`src/rtl/stall_mem_responder_if.sv`:
```
// Request/response bus between an initiator and the stalling memory responder.
// The initiator (master) presents requests; the responder (slave) returns registered status and data.
interface stall_mem_responder_if;
  logic [15:0] Addr;
  logic [15:0] DataIn;
  logic        Rd;
  logic        Wr;
  logic        createdump;
  logic [15:0] DataOut;
  logic        Done;
  logic        Stall;
  logic        CacheHit;
  logic        err;

  modport master (
    output Addr, DataIn, Rd, Wr, createdump,
    input  DataOut, Done, Stall, CacheHit, err
  );

  modport slave (
    input  Addr, DataIn, Rd, Wr, createdump,
    output DataOut, Done, Stall, CacheHit, err
  );
endinterface

```
`src/rtl/stall_mem_responder.sv`:
```
// Word-addressed 16-bit memory with a one-entry tag: tag hits finish in one cycle,
// misses stall for LATENCY cycles. createdump halts the responder until reset.
module stall_mem_responder #(
  parameter int LATENCY   = 4,
  parameter int ADDR_BITS = 8
) (
  input  logic                  clk,
  input  logic                  rst,
  stall_mem_responder_if.slave  bus
);

  typedef enum logic [1:0] {IDLE, BUSY, HALTED} state_t;

  localparam logic [3:0] CNT_LOAD = 4'(LATENCY - 1);

  state_t                r_state;
  state_t                w_next;

  logic [15:0]           r_mem [2**ADDR_BITS];

  logic [3:0]            r_cnt;
  logic                  r_tagValid;
  logic [15:1]           r_tag;
  logic [15:1]           r_addr;
  logic [15:0]           r_data;
  logic                  r_isWr;
  logic                  r_dump;
  logic [15:0]           r_dataOut;
  logic                  r_done;
  logic                  r_stall;
  logic                  r_hit;
  logic                  r_err;

  logic                  w_req;
  logic                  w_reqErr;
  logic                  w_hit;
  logic                  w_doneN;
  logic                  w_stallN;
  logic                  w_hitN;
  logic                  w_errN;
  logic                  w_accept;
  logic                  w_tagLoad;
  logic                  w_memWe;
  logic                  w_rdLoad;
  logic [ADDR_BITS-1:0]  w_idx;
  logic [15:0]           w_memData;
  logic [3:0]            w_cntN;
  logic                  w_dumpN;

  assign w_req    = bus.Rd | bus.Wr;
  assign w_reqErr = (bus.Rd & bus.Wr) | bus.Addr[0];
  assign w_hit    = r_tagValid && (bus.Addr[15:1] == r_tag);

  always_ff @(posedge clk or posedge rst) begin
    if (rst) r_state <= IDLE;
    else     r_state <= w_next;
  end

  // Counter is loaded with LATENCY-1 so completion at count 1 lands Done exactly LATENCY cycles after acceptance.
  always_comb begin
    w_next    = r_state;
    w_doneN   = 1'b0;
    w_stallN  = 1'b0;
    w_hitN    = 1'b0;
    w_errN    = 1'b0;
    w_accept  = 1'b0;
    w_tagLoad = 1'b0;
    w_memWe   = 1'b0;
    w_rdLoad  = 1'b0;
    w_idx     = bus.Addr[ADDR_BITS:1];
    w_memData = bus.DataIn;
    w_cntN    = r_cnt;
    w_dumpN   = r_dump;
    case (r_state)
      IDLE: begin
        if (bus.createdump) begin
          w_next = HALTED;
        end else if (w_req) begin
          if (w_reqErr) begin
            w_doneN = 1'b1;
            w_errN  = 1'b1;
          end else if (w_hit) begin
            w_doneN  = 1'b1;
            w_hitN   = 1'b1;
            w_memWe  = bus.Wr;
            w_rdLoad = bus.Rd;
          end else begin
            w_accept = 1'b1;
            w_stallN = 1'b1;
            w_cntN   = CNT_LOAD;
            w_dumpN  = 1'b0;
            w_next   = BUSY;
          end
        end
      end
      BUSY: begin
        w_dumpN   = r_dump | bus.createdump;
        w_idx     = r_addr[ADDR_BITS:1];
        w_memData = r_data;
        if (r_cnt <= 4'd1) begin
          w_doneN   = 1'b1;
          w_memWe   = r_isWr;
          w_rdLoad  = ~r_isWr;
          w_tagLoad = 1'b1;
          w_cntN    = 4'd0;
          w_next    = w_dumpN ? HALTED : IDLE;
        end else begin
          w_cntN   = r_cnt - 4'd1;
          w_stallN = 1'b1;
        end
      end
      HALTED: begin
        w_next = HALTED;
      end
      default: begin
        w_next = IDLE;
      end
    endcase
  end

  // The array has no reset so its contents survive rst.
  always_ff @(posedge clk) begin
    if (w_memWe && !rst) r_mem[w_idx] <= w_memData;
  end

  always_ff @(posedge clk or posedge rst) begin
    if (rst) begin
      r_cnt      <= 4'd0;
      r_tagValid <= 1'b0;
      r_tag      <= '0;
      r_addr     <= '0;
      r_data     <= 16'h0000;
      r_isWr     <= 1'b0;
      r_dump     <= 1'b0;
      r_dataOut  <= 16'h0000;
      r_done     <= 1'b0;
      r_stall    <= 1'b0;
      r_hit      <= 1'b0;
      r_err      <= 1'b0;
    end else begin
      r_cnt   <= w_cntN;
      r_dump  <= w_dumpN;
      r_done  <= w_doneN;
      r_stall <= w_stallN;
      r_hit   <= w_hitN;
      r_err   <= w_errN;
      if (w_accept) begin
        r_addr <= bus.Addr[15:1];
        r_data <= bus.DataIn;
        r_isWr <= bus.Wr;
      end
      if (w_tagLoad) begin
        r_tag      <= r_addr;
        r_tagValid <= 1'b1;
      end
      if (w_rdLoad) r_dataOut <= r_mem[w_idx];
    end
  end

  assign bus.DataOut  = r_dataOut;
  assign bus.Done     = r_done;
  assign bus.Stall    = r_stall;
  assign bus.CacheHit = r_hit;
  assign bus.err      = r_err;

endmodule
```
`src/flat_wrapper.sv`:
```
// flat-port wrapper written by rule: the top's interface ports become plain ports
module stall_mem_responder_flat 
#(
  parameter int LATENCY   = 4,
  parameter int ADDR_BITS = 8
)
  (clk, rst, bus_Addr, bus_DataIn, bus_Rd, bus_Wr, bus_createdump, bus_DataOut, bus_Done, bus_Stall, bus_CacheHit, bus_err);
  stall_mem_responder_if bus_i ();
  input  logic clk;
  input  logic rst;
  input wire logic [$bits(bus_i.Addr)-1:0] bus_Addr;
  input wire logic [$bits(bus_i.DataIn)-1:0] bus_DataIn;
  input wire logic [$bits(bus_i.Rd)-1:0] bus_Rd;
  input wire logic [$bits(bus_i.Wr)-1:0] bus_Wr;
  input wire logic [$bits(bus_i.createdump)-1:0] bus_createdump;
  output wire logic [$bits(bus_i.DataOut)-1:0] bus_DataOut;
  output wire logic [$bits(bus_i.Done)-1:0] bus_Done;
  output wire logic [$bits(bus_i.Stall)-1:0] bus_Stall;
  output wire logic [$bits(bus_i.CacheHit)-1:0] bus_CacheHit;
  output wire logic [$bits(bus_i.err)-1:0] bus_err;
  assign bus_i.Addr = bus_Addr;
  assign bus_i.DataIn = bus_DataIn;
  assign bus_i.Rd = bus_Rd;
  assign bus_i.Wr = bus_Wr;
  assign bus_i.createdump = bus_createdump;
  assign bus_DataOut = bus_i.DataOut;
  assign bus_Done = bus_i.Done;
  assign bus_Stall = bus_i.Stall;
  assign bus_CacheHit = bus_i.CacheHit;
  assign bus_err = bus_i.err;
  stall_mem_responder #(.LATENCY(LATENCY), .ADDR_BITS(ADDR_BITS)) u_core (.clk(clk), .rst(rst), .bus(bus_i));
endmodule
```
`config.mk`:
```
export PLATFORM = ihp-sg13g2
export DESIGN_NAME = stall_mem_responder_flat
export DESIGN_NICKNAME = d
export VERILOG_FILES = /design/src/rtl/stall_mem_responder_if.sv /design/src/rtl/stall_mem_responder.sv /design/src/flat_wrapper.sv
export SDC_FILE = /design/constraint.sdc
export NUM_CORES = 2
export LEC_CHECK = 0
export BUFFER_PORTS_ARGS = -buffer_cell sg13g2_buf_4
export CORE_MARGIN = 20
export CORE_UTILIZATION = 40
export CTS_BUF_LIST = sg13g2_buf_4 sg13g2_buf_8 sg13g2_buf_16
export DETAILED_ROUTE_END_ITERATION = 8
export PLACE_DENSITY = 0.66
export SLEW_MARGIN = 0
export SYNTH_ARGS = -nofsm -noshare
export SYNTH_HDL_FRONTEND = slang
export SYNTH_SLANG_ARGS = --single-unit
```
`constraint.sdc`:
```
create_clock -name clk -period 2.5 [get_ports clk]
set_input_delay 0.5 -clock clk [delete_from_list [all_inputs] [get_ports clk]]
set_output_delay 0.5 -clock clk [all_outputs]
set_load 0.01 [all_outputs]
```
[Word level (Yosys, flattened, before mapping)]
Memory sizes are Yosys's and may differ from the RTL's. A register that Yosys moved wholly into a read port is not among the register bits.
Index checks and enable logic that the tools add are counted.
Storage, ports and cells
  flip-flop bits (word level): 59
  bits in writable memories: 4096
  input bits: 37
  output and inout port bits: 20
  logic and storage cells: 94
  memories kept: 1
Cells by class
  add/sub/neg operators: 1
  magnitude comparators: 1
  equal/unequal tests: 11
  muxes and demuxes: 56
  bitwise gates (word level): 5
  reductions and logical operators: 7
Memory list
  u_core.r_mem: depth 256, bits a word 16, rd ports 1, clocked after memory_dff 1, write ports 1, RTL line stall_mem_responder.sv:19  | logic [15:0] r_mem [2**ADDR_BITS];
Operators with widths (number)
  $mux W1: 36
  $mux W4: 5
  $mux W16: 1
  $eq A15 B15 Y1: 1
  $mux W2: 6
  $pmux W1 S2: 5
  $mux W8: 1
  $pmux W4 S2: 1
  $ne A2 B2 Y1 const B: 3
  $ne A3 B3 Y1 const B: 2
  $pmux W2 S3: 1
  $reduce_and A5 Y1: 1
  $le A4 B1 Y1 const B: 1
  $ne A2 B1 Y1 const B: 2
  $reduce_and A4 Y1: 1
  $sub A4 B1 Y4 const B: 1
  $ne A3 B2 Y1 const B: 1
  $or A1 B1 Y1: 3
  $eq A2 B1 Y1 const B: 1
  $eq A2 B2 Y1 const B: 1
  $logic_and A1 B1 Y1: 2
  $logic_not A2 Y1: 1
  $reduce_bool A2 Y1: 1
  $and A1 B1 Y1: 1
  other kinds (2): 2

[Logic depth before layout (Yosys ltp)]
  depth after elaboration: 10
  mapped depth: 16
  mapped depth without buffers: 9

[Worst setup path before layout]
No wires, ideal clock.
  kind: input to register
  from: input bus_Addr[7]
  to: memory u_core.r_mem[144][15]
  setup time: 0.130 ns
  data arrival time: 1.991 ns
  required time: 2.370 ns
  slack: 0.379 ns
  stages: 15
  path buffers: 7
  path through: buf_8 xnor2_1 nand4_1 nor4_2 nand4_1 a21o_1 buf_8 buf_16 nor3_2 buf_8 buf_16 nand2_2 buf_8 buf_16 o21ai_1
Between the ends
  longest elaborated chain between the ends: 10
  elaborated cells between the ends (all ways): 11
  classes of those cells: eq/ne: 1; mux: 8; reduce/logical: 2
RTL lines
  start, declared: RTL line flat_wrapper.sv:11  | input wire logic [$bits(bus_i.Addr)-1:0] bus_Addr;
  $eq A15 B15 Y1: RTL line stall_mem_responder.sv:52  | assign w_hit = r_tagValid && (bus.Addr[15:1] == r_tag);
  $logic_and A1 B1 Y1: RTL line stall_mem_responder.sv:52
  $mux W1: RTL line stall_mem_responder.sv:82  | end else if (w_hit) begin
  $mux W1: RTL line stall_mem_responder.sv:79  | if (w_reqErr) begin
  $mux W1: RTL line stall_mem_responder.sv:78  | end else if (w_req) begin
  $mux W1: RTL line stall_mem_responder.sv:76  | if (bus.createdump) begin
  $pmux W1 S2: RTL line stall_mem_responder.sv:74  | case (r_state)
  $logic_and A1 B1 Y1: RTL line stall_mem_responder.sv:123  | if (w_memWe && !rst) r_mem[w_idx] <= w_memData;
  $mux W1: RTL line stall_mem_responder.sv:123
  $mux W1 (implied by the code): RTL line stall_mem_responder.sv:123
  end, declared: RTL line stall_mem_responder.sv:19
Several ways; a longest one is shown, not always the timed one.

[Worst setup path in the final report]
  from: register u_core.r_state[1]
  to: register u_core.r_dataOut[10], in the netlist u_core.bus.DataOut[10], read port of u_core.r_mem
Between the ends
  longest elaborated chain between the ends: 2
  elaborated cells between the ends (all ways): 4
  classes of those cells: eq/ne: 1; mux: 2; reduce/logical: 1
RTL lines
  start, declared: RTL line stall_mem_responder.sv:16  | state_t r_state;
  start signal, assigned: RTL line stall_mem_responder.sv:56  | else r_state <= w_next;
  $eq A2 B1 Y1 or $logic_not A2 Y1 (tied branches): RTL line stall_mem_responder.sv:74
  $pmux W1 S2 or $mux W8 (tied branches): RTL line stall_mem_responder.sv:74
  end, declared: RTL line stall_mem_responder.sv:28  | logic [15:0] r_dataOut;
Several ways; a longest one is shown, not always the timed one.
A chain may end at the register's enable or synchronous reset.

==> run_results.csv <==
group,metric,value,unit
outcome,status,"finished with violations",
outcome,violations,"max-fanout violations, negative setup slack",
detailed_routing,metal2Wirelength,413100,um
placement,dp_cells,24890,
synthesis,ys.warnings.count,1,
floorplanning,row_count,248,
synthesis,ys_ff_latch,4171,
sta,fin_crit,2842,ps
floorplanning,initial_core_util,40.17,%
critical_path,path_class,"flop to flop",
floorplanning,tap_cells,0,
cts,cts_sinks,4171,
placement,post-dp-hpwl,672700,um
sta,post-route-period-util,113.7,%
placement,io_buffers,56,
finish,fin_nets,25730,
power,p_per_area,363.1,mW/mm2
power,leakage,30910,nW
global_route,grt_pass1_wl,1248000,um
finish,area_delta_synth_final,23.71,%
synthesis,yosysUniqueCellTypes,33,
detailed_routing,totalWireLength,864000,um
cts,clockRootBuffer,"buf_16",
sta,fanout_violations,4,
finish,layout_commonest_cell,"nand2_1",
critical_path,r2r_end,"u_core.bus.DataOut[10]",
floorplanning,pin_count,57,
finish,drive_gt1_share,15.14,%
sta,max_freq,0.3519,GHz
detailed_routing,route.metal3.wl,399100,um
critical_path,crit_path_end_kind,"flop",
detailed_routing,dr.pass1.iters,7,
critical_path,rrSetupSlack,-340,ps
synthesis,postSynthCellCount,18720,
synthesis,synth-main-ff-cell,"dfrbpq_1",
sta,setup_viol,21,
critical_path,path_max_fanout,8,
detailed_routing,num_vias,159600,
global_route,grt_pass1_vias,156600,
global_route,grt_antenna_before_repair,19,
detailed_routing,first_iter_violations,10670,
sta,worst_slew_pin_slew,815.8,ps
finish,layout_common_cells,"nand2_1 (4,186), dfrbpq_1 (4,169), o21ai_1 (4,129)",
critical_path,required,2940,ps
power,irDropWorstVdd,32.69,mV
cts,clk_pin_slew,20,ps
floorplanning,core,0.8815,mm2
sta,hold-worst-slack,251.0,ps
detailed_routing,wl_metal4,49400,um
cts,cts_tree,"built",
detailed_routing,wl_per_cell,33.62,um
detailed_routing,drc,0,
critical_path,worstPathArrival,3280,ps
global_route,grt_max_degree,17,
synthesis,yosysSeqAreaShare,57.72,%
cts,cts_max_path_buffers,5,
finish,final_cell_count_no_fill,25700,
global_route,grt_use_total,11.13,%
detailed_routing,vias_per_cell,6.208,
placement,place.gp.congestion,0.4903,
cts,htree_levels,7,
sta,slew_violations,0,
global_route,grt-ovfl-total,0,
floorplanning,dieArea,0.9621,mm2
critical_path,crit_path_start_kind,"flop",
sta,maxSlewHeadroom,67.46,%
floorplanning,fp.dieW,980.9,um
sta,finalHoldViolations,0,
sta,fin_worst_skew,24.30,ps
cts,numCtsBuffers,719,
sta,worst_slack,-341.9,ps
synthesis,syn_area,0.3541,mm2
hold_path,worstHoldPathType,"input pin to async pin",
critical_path,rr_worst_depth,18,
cts,clk_latency,560,ps
sta,rsz0062_at_grt,"true",
critical_path,r2r_start,"u_core.r_state[1]",
detailed_routing,ant_nets,0,
synthesis,avgSynthCellArea,18.92,um2
flow_run,cap_viol_max_count,0,
floorplanning,die_h,980.9,um
[sequential cells by signal, summed over array words and instances (netlist names), 2 cells and up]
| register | count |
|---|---|
| u_core.r_data | 16 |
| u_core.r_state | 2 |
| u_core.r_cnt | 4 |
| u_core.r_tag | 15 |
| u_core.r_mem | 4096 |
| u_core.r_addr | 15 |
| u_core.bus.DataOut | 16 |
[synthesized netlist by cell type, types with 19 or more instances]
library cell	count	area (um2)
nand2b_1	19	172.4
nor2_1	71	515.3
buf_1	500	3629
and2_1	27	244.9
a22oi_1	2159	23420
dfrbpq_1	4171	204300
a21oi_1	1097	9952
buf_16	249	11290
buf_2	313	2840
o21ai_1	4129	37460
mux2_1	44	798.3
buf_8	529	12480
nand2_1	4198	30470
nand2_2	173	1883
nor4_1	45	489.9
or4_1	222	3222
buf_4	655	9507
[through the flow]
stage          area, um2  total power [W]  setup slack, ps  utilization, %  TNS (ps)
6_report          438100           0.1591           -341.9           49.70     -2742
3_3_place_gp      401200          0.09566            -1092           45.51   -569370
4_1_cts           437300           0.1588           -414.0           49.60     -4497
3_5_place_dp      401300          0.09567            -1242           45.52   -745110
5_1_grt           438100           0.1618           -511.2           49.69     -6208
2_1_floorplan     383800          0.09338            379.3               -         0
[kinds of logic after synthesis]
| logic type | count (synthesis) | share of synthesized area [%] |
|---|---|---|
| AO/OA/AOI/OAI | 7391 | 20.03 |
| AND/OR/NAND/NOR | 4840 | 10.72 |
| flip-flops | 4171 | 57.72 |
| buffers and inverters | 2256 | 11.24 |
| multiplexers | 44 | 0.2255 |
| XOR/XNOR | 15 | 0.06150 |
| other | 1 | 0.002050 |
[critical path, stage by stage, from the launching register on]
cell and delay, ps:
dfrbpq_1 180, nand2b_2 110, buf_8 100, mux2_2 200
buf_8 110, buf_8 100, buf_8 90, buf_8 100
buf_2 110, buf_2 160, a22oi_1 140, a21oi_1 120
or4_1 220, a22oi_1 290, buf_8 160, nand4_1 220
buf_4 170, nor4_2 90, nor2_1 50
[worst max-delay path by stage]
stage / start / end / slack (ps) / cells after the start
after floorplan: bus_Addr[7] / u_core.r_mem[144][15] / 380 / 15
final: u_core.r_state[1] / u_core.bus.DataOut[10] / -340 / 18
after CTS: u_core.r_state[1] / u_core.bus.DataOut[10] / -410 / 16
after global routing: u_core.r_state[1] / u_core.bus.DataOut[10] / -510 / 17
after global placement: bus_Addr[1] / u_core.bus.DataOut[10] / -1090 / 16
after detailed placement: bus_Addr[1] / u_core.bus.DataOut[12] / -1240 / 17
[power breakdown]
part	total, W	switching, W	internal (W)
Sequential	0.0905	0.00000975	0.0904
Combinational	0.00490	0.00343	0.00146
Clock	0.0637	0.0212	0.0425
[routing by layer]
metal	vias up	GRT usage, %	part of all wire (%)
Metal3	5327	18.91	46
Metal2	75030	25.39	48
Metal4	92	0.6948	5.7
Metal5	-	0.09631	0.29
Metal1	79120	-	-
[area by class of cell]
type,count,area (um2)
fill,48540,443400
sequential,4171,204300
multi-input combinational,12290,110800
timing repair buffer,4402,60080
clock buffer,730,33090
tie,4096,29730
inverter,10,54.43
antenna,2,10.89
clock inverter,1,7.258
[what timing repair did]
action,4_1_cts,5_1_grt
setup endpoints to repair,268,628
resized for setup,276,75
hold endpoints to repair,30,0
setup buffers,44,31
pin swaps,185,105
hold buffers,29,0
(Power assumes the default switching activity.)
